**src/rtl/div_ctrl_pkg.sv**
```systemverilog
// -----------------------------------------------------------------------------
// div_ctrl_pkg
// Shared constants for the multi-cycle divide sequencer: the 2-bit FSM state
// encodings, result-ready / start-stop levels and the double register width
// used by the HI/LO write path.
// -----------------------------------------------------------------------------
package div_ctrl_pkg;

   // FSM state encodings for the divide sequencer
   localparam logic [1:0] DIV_FREE   = 2'b00;
   localparam logic [1:0] DIV_BYZERO = 2'b01;
   localparam logic [1:0] DIV_ON     = 2'b10;
   localparam logic [1:0] DIV_END    = 2'b11;

   // Handshake levels
   localparam logic DIV_RESULT_READY     = 1'b1;
   localparam logic DIV_RESULT_NOT_READY = 1'b0;
   localparam logic DIV_START            = 1'b1;
   localparam logic DIV_STOP             = 1'b0;

   // Width of the {HI, LO} result bus
   localparam int DOUBLE_REG_W = 64;

endpackage

```
**src/rtl/div_step.sv**
```systemverilog
// -----------------------------------------------------------------------------
// div_step
// One combinational restoring-division iteration.
//   work      in   2*WIDTH+1  {partial_rem, dividend_shift} before the step
//   divisor   in   WIDTH      (absolute) divisor
//   work_next out  2*WIDTH+1  working register after the step
// The upper WIDTH+1 bits hold the partial remainder, the lower WIDTH bits hold
// the dividend bits still to be consumed, with quotient bits shifted in at the
// bottom.
// -----------------------------------------------------------------------------
module div_step
   import div_ctrl_pkg::*;
#(
   parameter int WIDTH = 32
) (
   input  logic [2*WIDTH:0] work,
   input  logic [WIDTH-1:0] divisor,
   output logic [2*WIDTH:0] work_next
);

   logic [2*WIDTH:0] shifted;
   logic [WIDTH:0]   upper;
   logic [WIDTH+1:0] trial;

   // Shift left one place, then try subtracting the divisor from the partial
   // remainder. The extra top bit of trial is its sign: clear means the
   // subtraction fits, so keep it and shift in a 1; otherwise restore.
   always_comb begin
      shifted   = {work[2*WIDTH-1:0], 1'b0};
      upper     = shifted[2*WIDTH:WIDTH];
      trial     = {1'b0, upper} - {2'b00, divisor};
      work_next = shifted;
      if (!trial[WIDTH+1]) begin
         work_next = {trial[WIDTH:0], shifted[WIDTH-1:1], 1'b1};
      end
   end

endmodule

```
**src/rtl/div_ctrl.sv**
```systemverilog
// -----------------------------------------------------------------------------
// div_ctrl
// Multi-cycle DIV/DIVU sequencer sitting beside EX. One restoring step per
// cycle; the pipeline is stalled until the {remainder, quotient} result is
// ready. In-flight work is dropped on annul or when EX withdraws start.
//   clk          in   1        clock
//   rst          in   1        synchronous active-high reset
//   signed_div_i in   1        1 = DIV (signed), 0 = DIVU
//   opdata1_i    in   WIDTH    dividend
//   opdata2_i    in   WIDTH    divisor
//   start_i      in   1        request, held until ready_o
//   annul_i      in   1        abandon current/requested operation
//   result_o     out  2*WIDTH  {remainder, quotient}
//   ready_o      out  1        result_o valid
//   stallreq_o   out  1        hold IF..EX
// -----------------------------------------------------------------------------
module div_ctrl
   import div_ctrl_pkg::*;
#(
   parameter int WIDTH = 32,
   parameter int CNT_W = 6
) (
   input  logic               clk,
   input  logic               rst,
   input  logic               signed_div_i,
   input  logic [WIDTH-1:0]   opdata1_i,
   input  logic [WIDTH-1:0]   opdata2_i,
   input  logic               start_i,
   input  logic               annul_i,
   output logic [2*WIDTH-1:0] result_o,
   output logic               ready_o,
   output logic               stallreq_o
);

   localparam logic [CNT_W-1:0] LAST_STEP = CNT_W'(WIDTH - 1);

   logic [1:0]       state;
   logic [CNT_W-1:0] counter;
   logic [2*WIDTH:0] work;
   logic [WIDTH-1:0] divisor;
   logic             op_signed;
   logic             dividend_neg;
   logic             divisor_neg;

   logic [2*WIDTH:0] step_next;
   logic [WIDTH-1:0] abs_dividend;
   logic [WIDTH-1:0] abs_divisor;
   logic [WIDTH-1:0] quot_fix;
   logic [WIDTH-1:0] rem_fix;

   div_step #(.WIDTH(WIDTH)) u_step (
      .work      (work),
      .divisor   (divisor),
      .work_next (step_next)
   );

   // Magnitudes of the incoming operands; only signed ops with a set sign bit
   // get negated, so DIVU operands pass straight through.
   always_comb begin
      abs_dividend = opdata1_i;
      abs_divisor  = opdata2_i;
      if (signed_div_i && opdata1_i[WIDTH-1]) begin
         abs_dividend = -opdata1_i;
      end
      if (signed_div_i && opdata2_i[WIDTH-1]) begin
         abs_divisor = -opdata2_i;
      end
   end

   // Sign fix-up applied to the output of the final step: quotient is negative
   // when the operand signs differ, remainder follows the dividend. The
   // 0x80000000 / -1 case wraps back to 0x80000000 naturally.
   always_comb begin
      quot_fix = step_next[WIDTH-1:0];
      rem_fix  = step_next[2*WIDTH-1:WIDTH];
      if (op_signed && (dividend_neg ^ divisor_neg)) begin
         quot_fix = -step_next[WIDTH-1:0];
      end
      if (op_signed && dividend_neg) begin
         rem_fix = -step_next[2*WIDTH-1:WIDTH];
      end
   end

   // Main sequencer. The 32nd step and the sign fix-up land together on the
   // edge that enters END; ready_o/result_o are then registered while in END,
   // which gives the same one-cycle END settle for both the normal and the
   // divide-by-zero path.
   always_ff @(posedge clk) begin
      if (rst) begin
         state        <= DIV_FREE;
         result_o     <= '0;
         ready_o      <= DIV_RESULT_NOT_READY;
         counter      <= '0;
         work         <= '0;
         divisor      <= '0;
         op_signed    <= 1'b0;
         dividend_neg <= 1'b0;
         divisor_neg  <= 1'b0;
      end else begin
         case (state)
            DIV_FREE: begin
               ready_o  <= DIV_RESULT_NOT_READY;
               result_o <= '0;
               if (start_i == DIV_START && !annul_i) begin
                  if (opdata2_i == '0) begin
                     state <= DIV_BYZERO;
                  end else begin
                     state        <= DIV_ON;
                     counter      <= '0;
                     work         <= {{(WIDTH+1){1'b0}}, abs_dividend};
                     divisor      <= abs_divisor;
                     op_signed    <= signed_div_i;
                     dividend_neg <= opdata1_i[WIDTH-1];
                     divisor_neg  <= opdata2_i[WIDTH-1];
                  end
               end
            end
            DIV_BYZERO: begin
               work  <= '0;
               state <= DIV_END;
            end
            DIV_ON: begin
               if (annul_i || start_i == DIV_STOP) begin
                  state <= DIV_FREE;
               end else if (counter == LAST_STEP) begin
                  work    <= {1'b0, rem_fix, quot_fix};
                  counter <= counter + 1'b1;
                  state   <= DIV_END;
               end else begin
                  work    <= step_next;
                  counter <= counter + 1'b1;
               end
            end
            DIV_END: begin
               if (annul_i || start_i == DIV_STOP) begin
                  state    <= DIV_FREE;
                  ready_o  <= DIV_RESULT_NOT_READY;
                  result_o <= '0;
               end else begin
                  ready_o  <= DIV_RESULT_READY;
                  result_o <= work[2*WIDTH-1:0];
               end
            end
            default: begin
               state <= DIV_FREE;
            end
         endcase
      end
   end

   // Stall while EX is asking and the result is not yet available
   assign stallreq_o = start_i & ~annul_i & ~ready_o;

endmodule
```
**config.mk**
```make
export PLATFORM = ihp-sg13g2
export DESIGN_NAME = div_ctrl
export DESIGN_NICKNAME = d
export VERILOG_FILES = /design/src/rtl/div_ctrl_pkg.sv /design/src/rtl/div_step.sv /design/src/rtl/div_ctrl.sv
export SDC_FILE = /design/constraint.sdc
export NUM_CORES = 1
export LEC_CHECK = 0
export ABC_AREA = 1
export BUFFER_PORTS_ARGS = -buffer_cell sg13g2_buf_2
export CAP_MARGIN = 15
export CORE_MARGIN = 22
export CORE_UTILIZATION = 58
export DETAILED_ROUTE_END_ITERATION = 16
export PLACE_DENSITY = 0.8
export SYNTH_ARGS = -nofsm -noshare
export SYNTH_HDL_FRONTEND = slang
export SYNTH_SLANG_ARGS = --single-unit
```
**constraint.sdc**
```tcl
create_clock -name clk -period 5.2 [get_ports clk]
set_clock_uncertainty 0.05 [all_clocks]
set_input_delay 1.04 -clock clk [delete_from_list [all_inputs] [get_ports clk]]
set_output_delay 1.04 -clock clk [all_outputs]
set_load 0.01 [all_outputs]
```
### After elaboration in Yosys (flattened, before gate mapping)

Cells that the tools add are included.

| cells by class | value |
|---|---|
| $add $sub $neg | 6 |
| equal/unequal tests | 9 |
| multiplexer cells | 24 |
| bitwise gates (word level) | 7 |
| reductions and logical operators | 16 |

Operators with widths:

| cell | count |
|---|---|
| 64-bit two-way mux | 6 |
| 64-bit one-hot mux with 3 select lines | 1 |
| 32-bit two-way mux | 4 |
| 32-bit negator | 4 |
| 64-bit one-hot mux with 2 select lines | 1 |
| 33-bit by 32-bit subtractor with 34-bit output | 1 |
| 32-bit zero test | 1 |
| 6-bit two-way mux | 3 |
| 6-bit one-hot mux with 2 select lines | 1 |
| 2-bit two-way mux | 5 |
| 2-bit inequality test (second input constant) | 4 |
| 2-bit one-hot mux with 4 select lines | 1 |
| 4-bit AND reduction | 2 |
| 6-bit by 1-bit adder with 6-bit output (second input constant) | 1 |
| 6-bit by 5-bit equality test with 1-bit output (second input constant) | 1 |
| 3-bit AND reduction | 2 |
| 1-bit logical AND | 5 |
| 2-bit equality test (second input constant) | 2 |
| 1-bit inverter | 4 |
| 2-bit nonzero test | 2 |
| 3-bit inequality test (second input constant) | 1 |
| 3-bit nonzero test | 1 |
| 1-bit bitwise AND | 2 |
| 2-bit by 1-bit equality test with 1-bit output (second input constant) | 1 |
| other kinds (6) | 6 |

| storage, ports and cells | value |
|---|---|
| bits in registers | 172 |
| input port bits | 69 |
| output and inout port bits | 66 |
| logic and storage cells | 71 |

### Longest topological paths before layout

Gate-level depths: netlist of run 1.

| logic depth | value |
|---|---|
| word-level depth | 7 |
| depth in mapped cells | 47 |
| depth with buffers taken out | 46 |

### By module

A second synthesis of run 1 with hierarchy kept.

| second synthesis, totals | value |
|---|---|
| cell total of the unflattened synthesis | 1871 |
| area total of the unflattened synthesis | 23063.3 um2 |

By module, submodules not included:

| module | instances | cells each | area each (um2) | seq. area each (um2) |
|---|---|---|---|---|
| div_ctrl | 1 | 1472 | 19639.5 | 8475.1 |
| div_step | 1 | 399 | 3423.7 | 0.0 |

### Least setup slack after synthesis of run 1

OpenSTA, ideal clock, no wires.

| timing path | value |
|---|---|
| kind | input port to flip-flop |
| start | input opdata2_i[1] |
| end | register work[54] |
| setup time | 0.126 ns |
| arrival | 4.295 ns |
| data required time | 5.024 ns |
| path slack | 0.728 ns |
| stages | 38 |
| buffers on the path | 3 |
| cell sequence | inv_1 nand3_1 or2_2 nor4_1 nand3_1 nor2_1 inv_1 nor3_1 nand2_1 nor2_1 inv_1 nor2_2 inv_1 nor3_1 nand2_1 nor2_1 inv_1 nor2_2 [... 2 more ...] nand2_1 nor2_1 inv_1 nor2_2 inv_1 nor3_1 nand2_1 nor2_1 nand2_2 or3_2 nor2b_1 nor3_2 nor2_2 buf_4 buf_8 dlygate4sd1_1 nand2_1 a21oi_2 |

RTL lines:

| element | line | text |
|---|---|---|
| from (decl) | div_ctrl.sv:27 | `input logic [WIDTH-1:0] opdata2_i,` |
| to (signal assigned) | div_ctrl.sv:110 | `work <= {{(WIDTH+1){1'b0}}, abs_dividend};` |
| to (signal assigned) | div_ctrl.sv:126 | `work <= {1'b0, rem_fix, quot_fix};` |
| to (signal assigned) | div_ctrl.sv:130 | `work <= step_next;` |
| to (decl) | div_ctrl.sv:39 | `logic [2*WIDTH:0] work;` |

==> flow_summary_export.csv, run 1 <==
group,metric,value,unit
status,status,"complete, but fails checks",
status,violations,"max-fanout violations",
floorplan,core_area,34900,um^2
grt,track_usage,10.6,%
timing,drv_fanout,1,
drt,drtAntennaViolNets,0,
timing,finalCriticalPeriod,4.72,ns
critical_path,crit_top_cell,"inv_1",
critical_path,crit_path_start_kind,"input pin",
clock_tree,cts_buffer_depth,3,
critical_path,critPathKind,"input pin to flip-flop",
drt,routed_via_density,5.72,
placed_design,dp_slack,0.146,ns
min_path,hold_depth,1,
drt,first_pass_iters,4,
floorplan,taps,0,
timing,final_hold_viol_count,0,
yosys,netlist_instances,1553,
grt,grt_pass1_wl,68400,um
critical_path,rrSetupSlack,0.54,ns
clock_tree,clkLatencyLatePin,0.38,ns
yosys,ys_ff_latch,172,
timing,worst_pin_slew,0.605,ns
timing,finalSetupViolations,0,
critical_path,slowest_delay,0.22,ns
floorplan,num_io_pins,135,
yosys,post_synth_instance_area,20800,um^2
drt,drc_errors,0,
timing,drv_slew,0,
floorplan,start_util,59.4,%
yosys,ys_warn_count,1,
timing,setup_ws,0.481,ns
yosys,synth_cell_types,38,
min_path,hold_path.startpoint,"counter[3]",
placed_design,io_buffer_count,134,
yosys,syn_avg_cell_area,13.4,um^2
run,cap_violations,0,
power_and_ir_drop,p_leak,769,nW
timing,rsz0062_at_grt,"no",
critical_path,end_kind,"flip-flop",
clock_tree,hold_buffers,0,
critical_path,slowest_stage,"nor4_1",
critical_path,rr_worst_depth,46,
drt,drtIter0Drc,644,
grt,gr-total-overflow,0,
critical_path,crit_arrival,4.89,ns
clock_tree,cts.clk_slew.worst_paths,0.03,ns
clock_tree,cts_root_buf,"buf_8",
finish,antenna_cells,0,
clock_tree,cts_max_level,5,
floorplan,die-area,54400,um^2
power_and_ir_drop,powerDensity,144,nW/um^2
power_and_ir_drop,max-vdd-ir-drop,3230,uV
grt,grt_max_degree,17,
drt,wl_per_cell,22.5,um
floorplan,rows,49,
floorplan,die-width,233,um
drt,vias,11120,
timing,clock.fmax,212,MHz
timing,fin_crit_sh,90.7,%
clock_tree,numCtsBuffers,49,
yosys,ys.flop_type,"dfrbpq_1",
grt,grt_pass1_vias,10559,
drt,wirelength,43700,um
floorplan,die_h,233,um
clock_tree,cts_resized,0,
placed_design,gp_congestion,0.547,
min_path,whs_endpoint,"counter[3]",
finish,layout.nets,2004,
critical_path,rr_startpoint,"work[31]",
finish,drive_gt1_share,12.9,%
grt,antenna_found_initial,0,
clock_tree,cts_tree,"built",
critical_path,cp_max_fo,8,
critical_path,worstPathRequired,5.37,ns
yosys,yosysSeqAreaShare,40.6,%
clock_tree,cts_setup_buffers,0,
min_path,hp-class,"flip-flop to flip-flop",
critical_path,r2r_end,"work[63]",
timing,fin_setup_tns,0,ns
placed_design,hpwl,35000,um
clock_tree,cts.sinks,172,
finish,area_growth,19.1,%
timing,relSlewSlack,75.9,%
cells by family (layout without fill, tap and decap cells):
| group | Yosys count | count (layout) | share of synthesized area, % |
|---|---|---|---|
| flip-flops | 172 | 172 | 40.6 |
| XOR/XNOR | 80 | 80 | 5.60 |
| AO/OA/AOI/OAI | 443 | 443 | 20.8 |
| buffers and inverters | 255 | 476 | 8.89 |
| multiplexers | 1 | 1 | 0.0962 |
| other | 1 | 172 | 0.0350 |
| AND/OR/NAND/NOR | 601 | 601 | 24.0 |
critical path: cells and delay by family:
kind,cells,cell delay (ns)
compound gates,2,0.23
simple gates,25,2.76
buf+inv,11,0.82
area by class of cell:
class | instances | area, um^2
clock buffers | 49 | 1500
tie cells | 172 | 1250
clock inverters | 12 | 65.3
flip-flops and latches | 172 | 8430
repair buffers | 247 | 2060
fillers | 1736 | 10200
multi-input cells | 1125 | 10500
inverters | 168 | 951
power breakdown:
group	switching, mW	internal (mW)
combinational	0.206	0.116
sequential	0.0253	1.84
clock	0.441	0.920
total	0.672	2.88
metal layers:
metal   part of all wire, %  GRT usage [%]  wire, um
Metal3                   43           15.9     18600
Metal4                  4.0         0.0727      1760
Metal2                   53           27.6     23300
Metal5                0.014              0         6
cells in the final DEF (no fill, tap or decap), drive strengths merged:
cell,netlist,layout
and2,4,4
nor2b,30,30
nor4,4,4
nand2,206,206
inv,168,180
mux2,1,1
xor2,25,25
xnor2,55,55
nor3,19,19
nand3,66,66
or2,2,2
a21oi,224,224
o21ai,126,126
a21o,4,4
nand4,9,9
tiehi,1,172
nand3b,18,18
nor2,216,216
or3,1,1
a22oi,68,68
nand2b,26,26
a221oi,21,21
dfrbpq,172,172
buf,84,296
worst max-delay path by stage:
stage | from | end | cells after the start
after floorplan | opdata2_i[1] | work[54] | 38
after global placement | opdata2_i[1] | work[6] | 38
after detailed placement | opdata2_i[1] | work[3] | 38
after CTS | opdata2_i[1] | work[3] | 38
after global routing | work[31] | work[63] | 46
final | opdata2_i[1] | work[3] | 38
flip-flops by register name, indices dropped and copies added (netlist names):
signal and count:
op_signed 1, state 2, ready_o 1, divisor_neg 1
dividend_neg 1, result_o 64, counter 6, divisor 32
work 64
Yosys cell counts, types with 6 or more instances:
| master | number | area, um^2 |
|---|---|---|
| nand4_1 | 9 | 98.0 |
| nand2_2 | 32 | 348 |
| o21ai_1 | 126 | 1140 |
| buf_4 | 6 | 87.1 |
| nor2_1 | 209 | 1520 |
| nor2b_1 | 30 | 272 |
| a21oi_2 | 8 | 116 |
| inv_1 | 162 | 882 |
| nand3_1 | 66 | 599 |
| xor2_1 | 25 | 363 |
| nor3_2 | 6 | 98.0 |
| nand2_1 | 174 | 1260 |
| nand2b_1 | 26 | 236 |
| buf_8 | 12 | 283 |
| a22oi_1 | 68 | 738 |
| nor2_2 | 7 | 76.2 |
| nor3_1 | 13 | 118 |
| buf_1 | 65 | 472 |
| a21oi_1 | 216 | 1960 |
| xnor2_1 | 55 | 798 |
| nand3b_1 | 18 | 229 |
| dfrbpq_1 | 172 | 8430 |
| a221oi_1 | 21 | 305 |
through the flow:
step	hold WS, ns	cells	area [um^2]	total power, mW	utilization, %
6_report	0.234	1945	24700	3.55	70.8
3_3_place_gp	0.214	1884	23200	2.18	66.3
5_1_grt	0.248	1945	24700	3.66	70.8
3_5_place_dp	0.228	1884	23200	2.19	66.3
2_1_floorplan	0.201	1724	22000	2.11	-
4_1_cts	0.235	1945	24700	3.55	70.8
Power figures use the tool's default switching activity.
==> run 2: changes to the inputs <==
Settings changed: CORE_MARGIN 22 to default.
==> run 2 against run 1 <==
Net effect: the flow still finishes with violations (max-fanout violations); global-route usage is 0.91 points higher; cell count hardly changed; combinational power hardly changed; count of clock-buffer cells in the layout stayed put; total power hardly changed; fmax is 1.0% lower; routed wire length is 0.18% lower; via count is 2.0% higher; sequential share of layout area hardly changed; first-iteration DRC count is 7.6% higher; sequential cell count stayed put; worst setup slack worse by 0.049 ns; critical endpoint is now work[18]; largest cell class unchanged; largest power group unchanged.
==> flow_summary_export.csv, run 2 (synthesized netlist as in run 1, its figures left out) <==
group,metric,value,unit
floorplan,die-width,224,um
timing,final_hold_viol_count,0,
finish,final_cell_mix,"a21oi_1, nor2_1, nand2_1, inv_1",
finish,area_growth,19.1,%
status,violations,"max-fanout violations",
critical_path,r2r_end,"work[30]",
critical_path,critPathKind,"input pin to flip-flop",
clock_tree,cts_root_buf,"buf_8",
drt,drc_errors,0,
grt,grt_pass1_vias,11075,
drt,vias,11343,
clock_tree,cts_tree,"built",
timing,worst_pin_slew,0.498,ns
min_path,hold_depth,1,
grt,grt_pass1_wl,69900,um
min_path,whs_endpoint,"counter[3]",
finish,layout.nets,2003,
timing,drv_slew,0,
power_and_ir_drop,p_sw_share,19.1,%
power_and_ir_drop,seqPwrFrac,52.5,%
critical_path,rr_startpoint,"work[31]",
critical_path,rr_worst_depth,45,
clock_tree,cts.clk_slew.worst_paths,0.03,ns
timing,rsz0062_at_grt,"no",
finish,fill_cells,1770,
critical_path,worstPathRequired,5.38,ns
clock_tree,cts_max_level,5,
drt,wl_metal4,1960,um
power_and_ir_drop,p_leak,762,nW
placed_design,io_buffer_count,134,
placed_design,hpwl,34700,um
drt,metal2_length,22800,um
drt,routed_via_density,5.83,
clock_tree,numCtsBuffers,49,
finish,top_regs,"result_o: 64 flops, work: 64 flops, divisor: 32 flops",
drt,drtAntennaViolNets,0,
critical_path,crit_path_start_kind,"input pin",
clock_tree,clkLatencyLatePin,0.37,ns
status,status,"complete, but fails checks",
floorplan,core_area,34900,um^2
grt,track_usage,11.5,%
critical_path,slowest_stage,"or2_2",
drt,wirelength,43600,um
critical_path,rrSetupSlack,0.54,ns
timing,drv_fanout,1,
power_and_ir_drop,max-vdd-ir-drop,4370,uV
floorplan,taps,0,
placed_design,dpl-instance-area,23100,um^2
drt,drtIter0Drc,693,
critical_path,cp_max_fo,8,
critical_path,crit_top_cell,"inv_1",
floorplan,start_util,59.4,%
run,cap_violations,0,
timing,finalSetupViolations,0,
grt,antenna_found_initial,0,
min_path,hold_path.startpoint,"counter[3]",
power_and_ir_drop,combPwrFrac,9.0,%
drt,dr_wl_metal3,18800,um
power_and_ir_drop,power.switching,0.677,mW
timing,fin_setup_tns,0,ns
timing,finalCriticalPeriod,4.77,ns
floorplan,die_h,224,um
critical_path,crit_family,"simple AND/OR/NAND/NOR gates",
min_path,hp-class,"flip-flop to flip-flop",
clock_tree,cts.sinks,172,
placed_design,gp_congestion,0.526,
critical_path,end_kind,"flip-flop",
finish,drive_gt1_share,12.8,%
floorplan,rows,49,
timing,relSlewSlack,80.1,%
drt,first_pass_iters,5,
floorplan,die-area,50200,um^2
timing,clock.fmax,210,MHz
critical_path,crit_buf_inv,11,
finish,final_cell_area,24700,um^2
finish,antenna_cells,0,
clock_tree,cts_buffer_depth,3,
power_and_ir_drop,powerDensity,144,nW/um^2
floorplan,num_io_pins,135,
power_and_ir_drop,clock_power_share,38.4,%
grt,grt_max_degree,17,
drt,wl_per_cell,22.4,um
power_and_ir_drop,p_int,2.88,mW
timing,fin_crit_sh,91.7,%
finish,final_common_cell,"a21oi_1",
critical_path,slowest_delay,0.20,ns
critical_path,crit_arrival,4.94,ns
grt,gr-total-overflow,0,
run 2: cell count changes in the layout (fill, tap and decap cells not counted):
cell	previous run	this run
nor4_2	1	2
buf_2	137	135
buf_1	109	111
buf_8	34	33
nor4_1	3	2
run 2: worst register-to-register path: cells and delay by family (launching register included):
kind / cells / stage delay [ns]
AND/OR/NAND/NOR: 37 / 3.09
AO/OA/AOI/OAI: 6 / 0.81
buffers and inverters: 2 / 0.34
flip-flops: 1 / 0.24
run 2: area by class of cell:
class	count	area [um^2]	area share, %
clock buffer	49	1500	6.09
inverter	168	951	3.85
tie	172	1250	5.05
timing repair buffer	246	2030	8.22
clock inverter	12	65.3	0.264
sequential	172	8430	34.1
multi-input combinational	1125	10500	42.4
run 2: per-layer routing:
layer / global-route usage [%] / part of all wire [%] / vias to the layer above
Metal1: - / - / 5910
Metal2: 29.2 / 52 / 5064
Metal3: 17.7 / 43 / 365
Metal4: 0.338 / 4.5 / 4
Metal5: 0 / 0.044 / -
run 2: power groups by stage:
stage / sequential, mW / combinational [mW] / clock, mW
floorplan: 1.87 / 0.241 / 0
global placement: 1.88 / 0.303 / 0
detailed placement: 1.88 / 0.311 / 0
CTS: 1.87 / 0.315 / 1.37
global route: 1.87 / 0.358 / 1.43
finish: 1.87 / 0.321 / 1.37
run 2: worst max path at each step:
stage               slack, ns  cells after the start         start        to
finish                   0.43                     38  opdata2_i[2]  work[18]
global route             0.04                     38  opdata1_i[1]  work[31]
CTS                      0.41                     38  opdata2_i[2]  work[18]
detailed placement       0.04                     38  opdata2_i[2]   work[5]
global placement         0.24                     38  opdata2_i[1]   work[6]
floorplan                0.73                     38  opdata2_i[1]  work[54]
run 2: metrics by stage:
stage                     std cells  power (mW)  util, %  setup WS (ns)  hold WS (ns)
after global placement         1883        2.18     66.2          0.235         0.212
after floorplan                1724        2.11        -          0.728         0.201
after detailed placement       1883        2.19     66.2         0.0405         0.217
after global routing           1944        3.66     70.7         0.0416         0.229
after CTS                      1944        3.55     70.7          0.411         0.224
final                          1944        3.55     70.7          0.432         0.219
run 2: what timing repair did:
item	4_1_cts	5_1_grt
gates resized for setup	0	1
endpoints found under the hold margin	0	0
setup buffers	0	0
hold buffers	0	0
setup endpoints to repair	0	24
==> run 3: changes to the inputs <==
Settings changed: PLACE_DENSITY 0.8 to 0.89, TNS_END_PERCENT from default to 50.
==> run 3 against run 2 <==
Net effect: the flow still finishes with violations (max-fanout violations); hold slack gained 0.0081 ns; sequential power barely moved; routed wire length is 1.8% higher; non-clock buffer count rose by 3; die area unchanged; critical path depth rose by 1; clock power barely moved; global-route usage rose by 0.086 points; core utilization up 0.11 points; total power is 0.42% higher; final area increased by 0.16%; largest cell class unchanged.
==> flow_summary_export.csv, run 3 (synthesized netlist as in run 1, its figures left out) <==
group,metric,value,unit
power_and_ir_drop,max-vdd-ir-drop,2710,uV
critical_path,crit_path_start_kind,"input pin",
timing,final_hold_viol_count,0,
finish,drive_gt1_share,13.1,%
critical_path,worstPathRequired,5.39,ns
drt,drtIter0Drc,720,
clock_tree,cts_tree,"built",
floorplan,rows,49,
timing,drv_slew,0,
timing,clock.fmax,209,MHz
critical_path,crit_family,"simple AND/OR/NAND/NOR gates",
grt,gr-total-overflow,0,
critical_path,slowest_delay,0.21,ns
drt,first_pass_iters,4,
critical_path,crit_top_cell,"inv_1",
floorplan,num_io_pins,135,
floorplan,core_area,34900,um^2
placed_design,io_buffer_count,134,
critical_path,slowest_stage,"or2_2",
finish,finalNonFillerCells,1947,
grt,grt_pass1_vias,10991,
timing,finalCriticalPeriod,4.79,ns
power_and_ir_drop,power.switching,0.687,mW
critical_path,cp_max_fo,8,
timing,finalSetupViolations,0,
finish,fill_cells,1672,
timing,setup_ws,0.408,ns
timing,rsz0062_at_grt,"no",
min_path,hp-class,"flip-flop to flip-flop",
clock_tree,cts.sinks,172,
drt,vias,11592,
finish,area_growth,19.3,%
critical_path,critPathKind,"input pin to flip-flop",
drt,drtAntennaViolNets,0,
status,violations,"max-fanout violations",
floorplan,taps,0,
clock_tree,cts.clk_slew.worst_paths,0.03,ns
timing,relSlewSlack,81.1,%
finish,final_cell_mix,"a21oi_1, nor2_1, nand2_1, inv_1",
run,cap_violations,0,
clock_tree,numCtsBuffers,49,
drt,routed_via_density,5.95,
power_and_ir_drop,clock_power_share,38.4,%
clock_tree,cts_max_level,5,
floorplan,start_util,59.4,%
drt,wl_per_cell,22.8,um
clock_tree,cts_root_buf,"buf_8",
timing,drv_fanout,1,
placed_design,hpwl,35000,um
critical_path,crit_buf_inv,12,
power_and_ir_drop,p_int,2.88,mW
grt,track_usage,11.6,%
timing,fin_crit_sh,92.2,%
drt,wirelength,44400,um
grt,grt_max_degree,17,
placed_design,dp_slack,0.0192,ns
power_and_ir_drop,powerDensity,144,nW/um^2
status,status,"complete, but fails checks",
finish,top_regs,"result_o: 64 flops, work: 64 flops, divisor: 32 flops",
power_and_ir_drop,p_leak,783,nW
drt,drc_errors,0,
timing,whs,0.227,ns
critical_path,crit_arrival,4.98,ns
placed_design,gp_congestion,0.512,
grt,grt_pass1_wl,70300,um
placed_design,dp_cells,1881,
grt,antenna_found_initial,0,
critical_path,end_kind,"flip-flop",
clock_tree,clkLatencyLatePin,0.37,ns
power_and_ir_drop,seqPwrFrac,52.3,%
power_and_ir_drop,p_sw_share,19.3,%
finish,antenna_cells,0,
floorplan,die-width,224,um
floorplan,die-area,50200,um^2
timing,fin_setup_tns,0,ns
power_and_ir_drop,finalPower,3.57,mW
timing,worst_pin_slew,0.475,ns
floorplan,die_h,224,um
finish,final_common_cell,"a21oi_1",
power_and_ir_drop,combPwrFrac,9.3,%
finish,layout.nets,2006,
clock_tree,cts_buffer_depth,3,
run 3: cell types whose count changed in the layout (fill, tap and decap cells not counted), sizes merged:
cell,previous run,this run
buf,295,298
run 3: worst paths after layout:
check	startpoint	to	slack, ns	depth (start not counted)
worst max-delay path	opdata2_i[1]	work[27]	0.41	39
worst min-delay path	counter[3]	counter[3]	0.23	1
worst max register to register	work[32]	work[61]	0.49	48
worst min register to register	counter[3]	counter[3]	0.23	1
run 3: power by group through the flow:
stage | clock, mW | combinational (mW) | sequential (mW)
after global routing | 1.43 | 0.368 | 1.87
after CTS | 1.37 | 0.317 | 1.87
after floorplan | 0 | 0.241 | 1.87
after global placement | 0 | 0.301 | 1.88
final | 1.37 | 0.332 | 1.87
after detailed placement | 0 | 0.312 | 1.88
run 3: final cells by class:
class                           count  area [um^2]  area share, %
Clock inverter                     12         65.3          0.264
Sequential cell                   172         8430           34.0
Inverter                          168          951           3.84
Multi-Input combinational cell   1125        10500           42.4
Tie cell                          172         1250           5.04
Clock buffer                       49         1500           6.08
Timing Repair Buffer              249         2070           8.36
run 3: per-layer routing:
layer	routed length (um)	up-vias	global-route usage, %
Metal1	-	5917	-
Metal2	23500	5174	30.5
Metal3	18100	491	16.9
Metal4	2700	10	0.382
Metal5	75	-	0
run 3: through the flow:
step | utilization, % | instance area, um^2
global route | 70.8 | 24800
global placement | 66.2 | 23100
detailed placement | 66.2 | 23100
CTS | 70.7 | 24700
finish | 70.8 | 24800
floorplan | - | 22000
run 3: repair_timing:
| action | 4_1_cts | 5_1_grt |
|---|---|---|
| resized for setup | 0 | 3 |
| hold buffers | 0 | 0 |
| setup buffers | 0 | 5 |
| setup endpoints to repair | 0 | 40 |
run 3: worst register-to-register path: cells and delay by family, from the launching register on:
kind,cells,stage delay (ns)
DFF,1,0.25
and+or+nand+nor,40,3.20
buffers and inverters,5,0.69
AOI/OAI and AO/OA,3,0.38
